**config.mk**
```make
export PLATFORM = ihp-sg13g2
export DESIGN_NAME = mc_block_fetch
export DESIGN_NICKNAME = d
export VERILOG_FILES = /design/src/rtl/mc_block_fetch.sv
export SDC_FILE = /design/constraint.sdc
export NUM_CORES = 1
export LEC_CHECK = 0
export ABC_AREA = 1
export ABC_CLOCK_PERIOD_IN_PS = 2300
export BUFFER_PORTS_ARGS = -buffer_cell sg13g2_buf_2
export CORE_MARGIN = 24
export CORE_UTILIZATION = 45
export CTS_CLUSTER_SIZE = 7
export DETAILED_ROUTE_END_ITERATION = 10
export PLACE_DENSITY = 0.69
export SETUP_SLACK_MARGIN = 0.15
export SLEW_MARGIN = 0
export SYNTH_ARGS = -nofsm -noshare
export SYNTH_HDL_FRONTEND = slang
export SYNTH_SLANG_ARGS = --single-unit
```
**constraint.sdc**
```tcl
create_clock -name clk -period 2.3 [get_ports clk]
set_input_delay 0.46 -clock clk [delete_from_list [all_inputs] [get_ports clk]]
set_output_delay 0.46 -clock clk [all_outputs]
set_load 0.02 [all_outputs]
```
**src/rtl/mc_block_fetch.sv**
```systemverilog
// mc_block_fetch: motion-compensation block fetch.
//
// Buffers one 8x8 reference search area (raster order), takes a motion
// vector as two signed 3-bit beats (x, then y), then streams the predicted
// 4x4 block in raster order for 16 consecutive cycles.
//
// Optional build macro MC_RESIDUAL_EN: after the vector, 16 signed residual
// beats are collected and each output becomes clamp(pred + res, 0, max).
// With the macro undefined, res_valid / in_residual are accepted but unused.
//
// Ports:
//   clk, rst     rising-edge clock, synchronous active-high reset
//   area_valid   in_data holds one area pixel
//   in_data      area pixel (PIX_W bits)
//   vec_valid    in_vector holds one vector beat (x first, then y)
//   in_vector    signed 3-bit vector component
//   res_valid    in_residual holds one residual beat (MC_RESIDUAL_EN only)
//   in_residual  signed 9-bit residual (MC_RESIDUAL_EN only)
//   out_valid    out_data holds a block pixel
//   out_data     predicted / reconstructed pixel (registered)
//
// Handshake: every input stream is valid-only (no ready). A beat is taken on
// the rising edge where its valid is high and the block is in the state that
// consumes that stream; beats offered in any other state are dropped. The
// output stream is valid-only too and never stalls: 16 back-to-back beats.
module mc_block_fetch #(
    parameter int PIX_W = 8
) (
    input  logic                clk,
    input  logic                rst,
    input  logic                area_valid,
    input  logic [PIX_W-1:0]    in_data,
    input  logic                vec_valid,
    input  logic signed [2:0]   in_vector,
    input  logic                res_valid,
    input  logic signed [8:0]   in_residual,
    output logic                out_valid,
    output logic [PIX_W-1:0]    out_data
);

    localparam logic [1:0] S_AREA = 2'd0;
    localparam logic [1:0] S_VEC  = 2'd1;
`ifdef MC_RESIDUAL_EN
    localparam logic [1:0] S_RES  = 2'd2;
`endif
    localparam logic [1:0] S_OUT  = 2'd3;

    logic [1:0]       state;      // observable FSM state
    logic [5:0]       area_cnt;
    logic             vec_cnt;    // 0: expecting x, 1: expecting y
    logic [3:0]       blk_cnt;    // residual index in S_RES, output index in S_OUT
    logic [2:0]       col0;
    logic [2:0]       row0;
    logic [PIX_W-1:0] area_mem [64];

    // Window origin column = 2 + clamp(x); out-of-range codes saturate to +/-2.
    function automatic logic [2:0] decode_col(input logic signed [2:0] v);
        case (v)
            3'b100, 3'b101, 3'b110: decode_col = 3'd0;
            3'b111:                 decode_col = 3'd1;
            3'b000:                 decode_col = 3'd2;
            3'b001:                 decode_col = 3'd3;
            default:                decode_col = 3'd4;
        endcase
    endfunction

    // Window origin row = 2 - clamp(y); positive y moves the window up.
    function automatic logic [2:0] decode_row(input logic signed [2:0] v);
        case (v)
            3'b100, 3'b101, 3'b110: decode_row = 3'd4;
            3'b111:                 decode_row = 3'd3;
            3'b000:                 decode_row = 3'd2;
            3'b001:                 decode_row = 3'd1;
            default:                decode_row = 3'd0;
        endcase
    endfunction

    // Origin is at most 4, offset at most 3, so each sum fits in 3 bits and
    // the 6-bit area address is just {row, col}.
    logic [2:0]       rd_row;
    logic [2:0]       rd_col;
    logic [PIX_W-1:0] pred;
    logic [PIX_W-1:0] pix_out;

    assign rd_row = row0 + {1'b0, blk_cnt[3:2]};
    assign rd_col = col0 + {1'b0, blk_cnt[1:0]};
    assign pred   = area_mem[{rd_row, rd_col}];

`ifdef MC_RESIDUAL_EN
    localparam int SW = PIX_W + 2;

    logic signed [8:0]    res_mem [16];
    logic signed [8:0]    res_cur;
    logic signed [SW-1:0] sum;

    assign res_cur = res_mem[blk_cnt];
    assign sum     = $signed({2'b00, pred}) + $signed({{(SW-9){res_cur[8]}}, res_cur});

    always_comb begin
        pix_out = sum[PIX_W-1:0];
        if (sum[SW-1])
            pix_out = '0;
        else if (sum[SW-2:PIX_W] != '0)
            pix_out = '1;
    end

    always_ff @(posedge clk) begin
        if (state == S_RES && res_valid)
            res_mem[blk_cnt] <= in_residual;
    end
`else
    logic unused_res;
    assign unused_res = ^{res_valid, in_residual};
    assign pix_out    = pred;
`endif

    // Area storage carries no reset; contents are don't-care until refilled.
    always_ff @(posedge clk) begin
        if (state == S_AREA && area_valid)
            area_mem[area_cnt] <= in_data;
    end

    always_ff @(posedge clk) begin
        if (rst) begin
            state     <= S_AREA;
            area_cnt  <= '0;
            vec_cnt   <= 1'b0;
            blk_cnt   <= '0;
            col0      <= '0;
            row0      <= '0;
            out_valid <= 1'b0;
            out_data  <= '0;
        end else begin
            out_valid <= 1'b0;
            out_data  <= '0;
            case (state)
                S_AREA: begin
                    if (area_valid) begin
                        area_cnt <= area_cnt + 6'd1;
                        if (area_cnt == 6'd63)
                            state <= S_VEC;
                    end
                end
                S_VEC: begin
                    if (vec_valid) begin
                        vec_cnt <= ~vec_cnt;
                        if (!vec_cnt) begin
                            col0 <= decode_col(in_vector);
                        end else begin
                            row0 <= decode_row(in_vector);
`ifdef MC_RESIDUAL_EN
                            state <= S_RES;
`else
                            state <= S_OUT;
`endif
                        end
                    end
                end
`ifdef MC_RESIDUAL_EN
                S_RES: begin
                    if (res_valid) begin
                        blk_cnt <= blk_cnt + 4'd1;
                        if (blk_cnt == 4'd15)
                            state <= S_OUT;
                    end
                end
`endif
                S_OUT: begin
                    out_valid <= 1'b1;
                    out_data  <= pix_out;
                    blk_cnt   <= blk_cnt + 4'd1;
                    if (blk_cnt == 4'd15)
                        state <= S_AREA;
                end
                default: state <= S_AREA;
            endcase
        end
    end

endmodule

```
==> results of run 1 <==
-- cell usage in the layout, fill, tap and decap left out, types with 5 or more instances in the layout --
cell,instances
nor2_1,23
buf_16,98
dfrbpq_1,540
buf_8,16
inv_1,91
nand2_1,866
nand3_1,441
a21oi_1,51
nand2_2,15
a21oi_2,6
buf_2,101
o21ai_1,567
nor2b_2,5
nor3_1,21
buf_1,333
tiehi,540
nand2b_1,187
buf_4,18
-- critical path, delay by kind of cell, from the launching register on --
| kind | cells | cell delay (ns) |
|---|---|---|
| buffers and inverters | 4 | 0.53 |
| flip-flops | 1 | 0.22 |
| AND/OR/NAND/NOR | 7 | 0.89 |
| AO/OA/AOI/OAI | 2 | 0.21 |
-- kinds of logic (layout without fill, tap and decap cells) --
group / count (synthesis) / after routing
other cells: 1 / 540
compound gates: 625 / 625
xor+xnor: 5 / 5
flops: 540 / 540
buf+inv: 417 / 659
simple gates: 1568 / 1568
-- through the flow --
step                      utilization, %  setup slack (ns)  std cells
after global routing                53.0             0.150       3937
after floorplan                        -             0.843       3695
after detailed placement            48.8             0.237       3838
after global placement              48.8             0.305       3838
after CTS                           52.9             0.259       3937
final                               53.0             0.281       3937
-- routing by layer --
layer | part of all wire, % | wire length, µm | vias to the layer above | GRT usage (%)
Metal4 | 3.1 | 3010 | 18 | 0.143
Metal2 | 50 | 48600 | 10038 | 20.1
Metal1 | - | - | 11803 | -
Metal3 | 47 | 46000 | 439 | 15.3
Metal5 | 0.11 | 112 | - | 0
-- sequential cells by signal, summed over array words and instances (netlist names) --
name,cells
state,2
vec_cnt,1
blk_cnt,4
area_cnt,6
row0,3
out_data,8
area_mem,512
out_valid,1
col0,3
-- power by group through the flow --
stage          clock (mW)  combinational, mW  sequential [mW]
2_1_floorplan           0              0.381             13.1
3_3_place_gp            0              0.554             13.1
3_5_place_dp            0              0.562             13.1
4_1_cts              9.20              0.567             13.0
5_1_grt              9.54              0.660             13.1
6_report             9.13              0.586             13.1
-- worst max-delay path by stage --
| stage | start | endpoint | slack (ns) | cells past startpoint |
|---|---|---|---|---|
| finish | blk_cnt[1]$_SDFFE_PP0P_ | out_data[0]$_SDFF_PP0_ | 0.28 | 13 |
| global route | col0[1]$_SDFFE_PP0P_ | out_data[0]$_SDFF_PP0_ | 0.15 | 13 |
| CTS | blk_cnt[0]$_SDFFE_PP0P_ | out_data[6]$_SDFF_PP0_ | 0.26 | 15 |
| detailed placement | area_valid | area_mem[10][4]$_DFFE_PP_ | 0.24 | 9 |
| global placement | blk_cnt[0]$_SDFFE_PP0P_ | out_data[3]$_SDFF_PP0_ | 0.30 | 15 |
| floorplan | blk_cnt[0]$_SDFFE_PP0P_ | out_data[1]$_SDFF_PP0_ | 0.84 | 17 |
-- timing repair --
action                                  4_1_cts  5_1_grt
resized for setup                             0       18
endpoints found under the setup margin        0        7
setup buffers                                 0        0
-- layout make-up --
class | count | area [µm²]
Clock buffer | 98 | 4450
Clock inverter | 1 | 5.44
Fill cell | 6170 | 51300
Inverter | 92 | 512
Multi-Input combinational cell | 2198 | 18500
Sequential cell | 540 | 26500
Tie cell | 540 | 3920
Timing Repair Buffer | 468 | 3970
==> flow_summary.ini, run 1 <==
[power_and_ir_drop]
power.density_mw_per_mm2 = 394
pwr-share-seq_pct = 57.3
p_int_mw = 19.3
peakVddDrop_mv = 9.14
fin_total_pwr_mw = 22.8
swShare_pct = 15.1
clkPwrFrac_pct = 40.1
power.switching_mw = 3.43
pwr-share-comb_pct = 2.6
leakagePower_nw = 3490

[global_route]
gr-total-overflow = 0
grt_pass1_wl_um = 149000
grtUsageTotal_pct = 8.77
grt_pass1_vias = 22146
antenna_found_initial = 0
grt_max_degree = 17

[sta]
finClkSkew_ns = 0.0150
worstMarginPinSlew_ns = 0.637
max_freq_mhz = 495
setup_viol = 0
fin_crit_sh_pct = 87.8
hold_slack_ns = 0.284
rsz0062_at_grt = no
drv_fanout = 1
slew_headroom_pct = 74.6
final_max_slew_viol_count = 0
layout_min_cycle_time_ns = 2.02
setup_tns_ns = 0
hold_violations = 0

[placed_design]
place_hpwl_um = 73400
portBuffers = 23
placed_area_mm2 = 0.0533
gp_congestion = 0.468

[synth]
synthCells = 3156
synthDominantCellAreaShare_pct = 53.4
ys_seq_elements = 540
synthXorXnorAreaFrac_pct = 0.146
yosysMostFrequentCell = nand2_1
synthFlopType = dfrbpq_1
synth.distinct_cells = 27
syn_avg_cell_area_um2 = 15.7
muxShareOfSynthArea_pct = 0
synth_common_cells = 866 x nand2_1, 567 x o21ai_1, 540 x dfrbpq_1, 441 x nand3_1, 187 x nand2b_1
synth_compound_area_share_pct = 11.5
synth.largest_area_cell = dfrbpq_1
synth_area_mm2 = 0.0496
synth_seq_area_share_pct = 53.4
synth_comb_area_leader = simple AND/OR/NAND/NOR gates
synth-simple-area-share_pct = 25.6
yosysWarnings = 1
synth_area_leaders = dfrbpq_1 53%, nand2_1 13%, o21ai_1 10%

[layout]
drive_above_1_share_pct = 6.78
syn_to_final_growth_pct = 16.6
nNetsFinal = 3960
n_antenna_cell = 0
fin_area_mm2 = 0.0578

[flow_run]
cap_violations = 0

[clock_tree]
cts_made_buffers = 95
cts.sinks = 540
clock_latency_ns = 0.34
cts_root_buffer = buf_16
cts.clk_slew.worst_paths_ns = 0.03
hold_buffers = 0
clk_path_buf_depth = 3
htree_levels = 4
cts_tree = built

[floorplanning]
core-area_mm2 = 0.109
rows = 87
well_tap_count = 0
initial_utilization_pct = 45.4
die-area_mm2 = 0.144
die_h_um = 380
die_w_um = 380
ios = 34

[routing]
routed_wl_um = 97700
vias_per_cell = 5.66
first_pass_iters = 5
vias = 22298
drtAntennaViolNets = 0
drc = 0
drt_iter0_drc = 1130
wl_per_cell_um = 24.8

[hold_path]
hold_path.startpoint = area_mem[46][3]$_DFFE_PP_
hold_depth = 2
min_to = area_mem[46][3]$_DFFE_PP_
hold_path.class = reg -> reg

[critical_path]
reg2reg_depth = 13
r2r_slack_ns = 0.28
crit_chain = nand2_2 -> inv_1 -> o21ai_1 -> nand2_1 -> inv_4 -> buf_2 -> buf_1 -> nand3_1 -> nand3_1 -> nand2_1 -> nand2_1 -> nand3_1 -> a21oi_1
rr_startpoint = blk_cnt[1]$_SDFFE_PP0P_
endpoint_kind = register
slowest_stage = nand2_1
worst_r2r_endpoint = out_data[0]$_SDFF_PP0_
cp-start-kind = register
critPathKind = reg -> reg
cp_max_fo = 7
slowest_delay_ns = 0.25
worstPathRequired_ns = 2.49
cp.arrival_ns = 2.21

[outcome]
outcome = finished, violations left
violations = fanout limit
No activity file was read; power rests on OpenSTA's default activity.
==> run 2, diff against run 1 <==
- CORE_ASPECT_RATIO: default -> 1.4
==> run 2 against run 1 <==
Effect of this change: the run still ends with fanout limit unresolved; largest cell class unchanged; power hardly changed; global-route usage is 0.13 points higher; register-to-register slack is essentially flat; critical endpoint is now out_data[6]$_SDFF_PP0_; non-clock buffer count grew 12; critical path depth increased by 1; routed wire length grew 2.4%; setup slack lost 0.0013 ns; via count is 2.6% higher; combinational power grew 1%.
==> flow_summary.ini, run 2 (synthesized netlist as in run 1, its figures left out) <==
[outcome]
outcome = finished, violations left
violations = fanout limit

[sta]
drv_fanout = 1
max_freq_mhz = 495
final_max_slew_viol_count = 0
setup_viol = 0
fin_crit_sh_pct = 87.8
finClkSkew_ns = 0.00824
hold_violations = 0
layout_min_cycle_time_ns = 2.02
slew_headroom_pct = 74.3
rsz0062_at_grt = yes
setup_tns_ns = 0
worstMarginPinSlew_ns = 0.645

[critical_path]
crit_start = blk_cnt[0]$_SDFFE_PP0P_
r2r_slack_ns = 0.28
cp_max_fo = 8
critPathKind = reg -> reg
cp-start-kind = register
worstPathRequired_ns = 2.49
endpoint_kind = register
rr_startpoint = blk_cnt[0]$_SDFFE_PP0P_
cp.arrival_ns = 2.21

[layout]
utilization_pct = 53.1
fin_area_mm2 = 0.0580
n_antenna_cell = 0
syn_to_final_growth_pct = 16.9
final_common_cell = nand2_1
drive_above_1_share_pct = 6.94
final_cell_mix = 862 x nand2_1, 567 x o21ai_1, 540 x dfrbpq_1, 540 x tiehi, 441 x nand3_1
largest_reg_flops = 512
regMostFlops = area_mem
nNetsFinal = 3972
reg_top3 = area_mem: 512 flops, out_data: 8 flops, area_cnt: 6 flops

[routing]
vias_per_cell = 5.79
routed_wl_um = 100000
drc = 0
vias = 22873
drtAntennaViolNets = 0
first_pass_iters = 4
wl_metal4_um = 5410
drt_iter0_drc = 1382
wl_metal3_um = 39300
wl_metal2_um = 55400
wl_per_cell_um = 25.3

[placed_design]
gp_congestion = 0.474
placed_area_mm2 = 0.0534
portBuffers = 23
place_hpwl_um = 76700

[clock_tree]
clk_path_buf_depth = 3
cts.sinks = 540
cts.clk_slew.worst_paths_ns = 0.02
cts_made_buffers = 95
clock_latency_ns = 0.33
htree_levels = 4
cts_root_buffer = buf_16
cts_tree = built

[global_route]
grt-busiest-layer = Metal2
antenna_found_initial = 0
globalRoutemetal2Util_pct = 23.5
gr-total-overflow = 0
grt_use_metal3_pct = 12.7
grt_pass1_vias = 21829
grt_pass1_wl_um = 151000
grt_max_degree = 17
grtUsageTotal_pct = 8.90
grt_util_metal4_pct = 0.468

[floorplanning]
die_w_um = 328
initial_utilization_pct = 45.4
ios = 34
core-area_mm2 = 0.109
rows = 103
die-area_mm2 = 0.145
die_h_um = 441
well_tap_count = 0

[hold_path]
hold_path.startpoint = area_mem[54][5]$_DFFE_PP_
hold_path.class = reg -> reg

[power_and_ir_drop]
power.density_mw_per_mm2 = 393
leakagePower_nw = 3490
fin_total_pwr_mw = 22.8
peakVddDrop_mv = 43.6

[flow_run]
cap_violations = 0
run 2: final timing paths:
check        cells past startpoint                   endpoint
min reg2reg                      2  area_mem[54][5]$_DFFE_PP_
max reg2reg                     14     out_data[6]$_SDFF_PP0_
max                             14     out_data[6]$_SDFF_PP0_
min                              2  area_mem[54][5]$_DFFE_PP_
run 2: power by group:
group / switching, mW / total [mW] / internal (mW)
sequential: 0.0635 / 13.0 / 13.0
combinational: 0.424 / 0.593 / 0.169
clock: 2.96 / 9.14 / 6.18
run 2: area by class of cell:
class | instances | area, µm²
repair buffers | 480 | 4130
inverters | 92 | 517
tie cells | 540 | 3920
multi-input cells | 2198 | 18500
clock buffers | 98 | 4450
fillers | 6135 | 51200
flip-flops and latches | 540 | 26500
clock inverters | 1 | 5.44
run 2: layer usage:
layer | share of wire [%] | up-vias
Metal1 | - | 11860
Metal5 | 0.025 | -
Metal4 | 5.4 | 7
Metal2 | 55 | 10386
Metal3 | 39 | 620
run 2: through the flow:
| step | setup WS, ns | std cells | hold slack [ns] |
|---|---|---|---|
| 2_1_floorplan | 0.843 | 3695 | 0.265 |
| 3_3_place_gp | 0.268 | 3849 | 0.275 |
| 3_5_place_dp | 0.240 | 3849 | 0.278 |
| 4_1_cts | 0.192 | 3948 | 0.253 |
| 5_1_grt | 0.106 | 3949 | 0.264 |
| 6_report | 0.280 | 3949 | 0.283 |
run 2: critical path, cell delays in order, from the launching register on:
cell      delay [ns]
dfrbpq_1        0.23
nand2_2         0.09
o21ai_1         0.18
nand2_2         0.09
nand2_2         0.11
buf_8           0.13
buf_1           0.13
buf_2           0.15
nand2_1         0.06
nand3_1         0.05
nand3_1         0.10
nand3_1         0.12
nand3_1         0.15
nand3_1         0.12
nor2b_2         0.16
run 2: what timing repair did:
action                                  CTS  global route
setup buffers                             0             1
hold buffers                              0             0
resized for setup                         0            23
endpoints found under the setup margin    0             8
==> run 3, diff against run 2 <==
- ABC_AREA: 1 -> default
- PLACE_DENSITY: 0.69 -> 0.7
==> run 3 against run 2 <==
Effect of this change: the flow still finishes with violations (fanout limit); die area is 5.2% lower; highest routed layer is now Metal4; setup slack worse by 0.0051 ns; register-to-register slack hardly changed.
==> flow_summary.ini, run 3 <==
[outcome]
outcome = finished, violations left
violations = fanout limit

[flow_run]
cap_violations = 0

[layout]
nFillCells = 5229
largest_reg_flops = 512
final_cell_mix = 585 x mux2_1, 540 x dfrbpq_1, 540 x tiehi, 207 x buf_1, 98 x buf_16
nNetsFinal = 2581
reg_top3 = area_mem: 512 flops, out_data: 8 flops, area_cnt: 6 flops
syn_to_final_growth_pct = 18.6
utilization_pct = 53.8
fin_area_mm2 = 0.0553
drive_above_1_share_pct = 7.04
n_antenna_cell = 0
final_common_cell = mux2_1
regMostFlops = area_mem

[synth]
synthFlopType = dfrbpq_1
yosysWarnings = 1
synthDominantCellAreaShare_pct = 56.7
muxShareOfSynthArea_pct = 30.7
synth-simple-area-share_pct = 5.14
synth.distinct_cells = 35
synth_compound_area_share_pct = 2.03
synth_comb_area_leader = multiplexers
synth.largest_area_cell = dfrbpq_1
synthXorXnorAreaFrac_pct = 0.685
synth_area_mm2 = 0.0466
synthCells = 1851
syn_avg_cell_area_um2 = 25.2
ys_seq_elements = 540
yosysMostFrequentCell = mux2_1
synth_area_leaders = dfrbpq_1 57%, mux2_1 23%, mux4_1 7.9%
synth_common_cells = 585 x mux2_1, 540 x dfrbpq_1, 112 x buf_1, 97 x mux4_1, 91 x nor2_1
synth_seq_area_share_pct = 56.7

[power_and_ir_drop]
power.density_mw_per_mm2 = 413
pwr-share-comb_pct = 2.7
pwr-share-seq_pct = 57.4
leakagePower_nw = 3340
fin_total_pwr_mw = 22.9
p_int_mw = 19.5
power.switching_mw = 3.37
clkPwrFrac_pct = 39.9
peakVddDrop_mv = 5.44
swShare_pct = 14.7

[routing]
wl_per_cell_um = 35.2
first_pass_iters = 5
vias = 15733
drtAntennaViolNets = 0
drc = 0
routed_wl_um = 90000
drt_iter0_drc = 717
vias_per_cell = 6.15

[global_route]
grt-busiest-layer = Metal2
grtUsageTotal_pct = 8.54
gr-total-overflow = 0
grt_use_metal3_pct = 12.5
grt_max_degree = 17
grt_pass1_vias = 16910
grt_util_metal4_pct = 0.329
antenna_found_initial = 0
grt_pass1_wl_um = 134000
globalRoutemetal2Util_pct = 22.4

[clock_tree]
cts_root_buffer = buf_16
htree_levels = 4
clock_latency_ns = 0.33
cts_made_buffers = 95
cts_tree = built
clk_path_buf_depth = 3
cts.clk_slew.worst_paths_ns = 0.02
cts.sinks = 540

[placed_design]
place_hpwl_um = 67200
gp_congestion = 0.477
portBuffers = 23
placed_area_mm2 = 0.0508
dp_slack_ns = 0.107

[floorplanning]
die-area_mm2 = 0.137
die_w_um = 320
ios = 34
core-area_mm2 = 0.103
initial_utilization_pct = 45.4
die_h_um = 429
well_tap_count = 0
rows = 100

[sta]
rsz0062_at_grt = no
final_max_slew_viol_count = 0
setup_tns_ns = 0
setup_viol = 0
layout_min_cycle_time_ns = 2.03
finClkSkew_ns = 0.00785
worstMarginPinSlew_ns = 0.530
drv_fanout = 1
hold_violations = 0
slew_headroom_pct = 78.8
max_freq_mhz = 494
fin_crit_sh_pct = 88.0
setup_slack_ns = 0.275

[critical_path]
cp-start-kind = register
worstPathRequired_ns = 2.45
reg2reg_depth = 9
crit_start = col0[0]$_SDFFE_PP0P_
r2r_slack_ns = 0.27
rr_startpoint = col0[0]$_SDFFE_PP0P_
worst_r2r_endpoint = out_data[4]$_SDFF_PP0_
cp_max_fo = 7
endpoint_kind = register
worstSetupEndpoint = out_data[4]$_SDFF_PP0_
critPathKind = reg -> reg
cp.arrival_ns = 2.18

[hold_path]
hold_path.class = in -> reg
## run 3: area by class of cell
type / instances / area [µm²] / share of cell area [%]
Clock inverter: 1 / 5.44 / 0.00984
Tie cell: 540 / 3920 / 7.09
Clock buffer: 98 / 4450 / 8.04
Multi-Input combinational cell: 1082 / 18000 / 32.5
Timing Repair Buffer: 285 / 2430 / 4.40
Sequential cell: 540 / 26500 / 47.8
Inverter: 12 / 65.3 / 0.118
## run 3: how the worst min path moves through the flow
| stage | startpoint | to | depth (start not counted) |
|---|---|---|---|
| after CTS | rst | col0[2]$_SDFFE_PP0P_ | 2 |
| after floorplan | area_mem[60][6]$_DFFE_PP_ | area_mem[60][6]$_DFFE_PP_ | 2 |
| after global routing | rst | col0[2]$_SDFFE_PP0P_ | 2 |
| after detailed placement | area_mem[52][6]$_DFFE_PP_ | area_mem[52][6]$_DFFE_PP_ | 2 |
| after global placement | area_mem[60][6]$_DFFE_PP_ | area_mem[60][6]$_DFFE_PP_ | 2 |
| final | rst | col0[2]$_SDFFE_PP0P_ | 2 |
## run 3: metrics by stage
stage	cells	hold slack, ns
after floorplan	2390	0.279
after global placement	2455	0.296
after detailed placement	2455	0.298
after CTS	2556	0.265
after global routing	2558	0.260
final	2558	0.304
## run 3: metal layers
metal / wire length [µm] / vias up / share of wire, %
Metal1: - / 8016 / -
Metal2: 51100 / 7420 / 57
Metal3: 36500 / 297 / 41
Metal4: 2480 / 0 / 2.8
Metal5: 0 / - / 0
## run 3: logic make-up after synthesis
group,after synthesis
compound gates,88
xor+xnor,22
buf+inv,228
flops,540
mux,682
other cells,1
simple gates,290
## run 3: power groups by stage
stage / Combinational, mW / Clock (mW) / Sequential, mW
6_report: 0.609 / 9.13 / 13.1
5_1_grt: 0.673 / 9.52 / 13.1
4_1_cts: 0.594 / 9.18 / 13.1
3_5_place_dp: 0.590 / 0 / 13.2
3_3_place_gp: 0.576 / 0 / 13.2
2_1_floorplan: 0.452 / 0 / 13.2
## run 3: worst max-delay path, stage by stage (launching register included)
cell	delay, ns
dfrbpq_1	0.25
nand3_1	0.10
a21oi_1	0.10
xnor2_1	0.13
buf_4	0.17
buf_4	0.18
mux4_1	0.30
mux4_1	0.26
o21ai_1	0.14
nand4_1	0.22
## run 3: repair_timing
| action | CTS | global route |
|---|---|---|
| endpoints found under the setup margin | 6 | 6 |
| pin swaps | 1 | 3 |
| resized for setup | 0 | 8 |
| hold buffers | 0 | 0 |
| setup buffers | 2 | 2 |
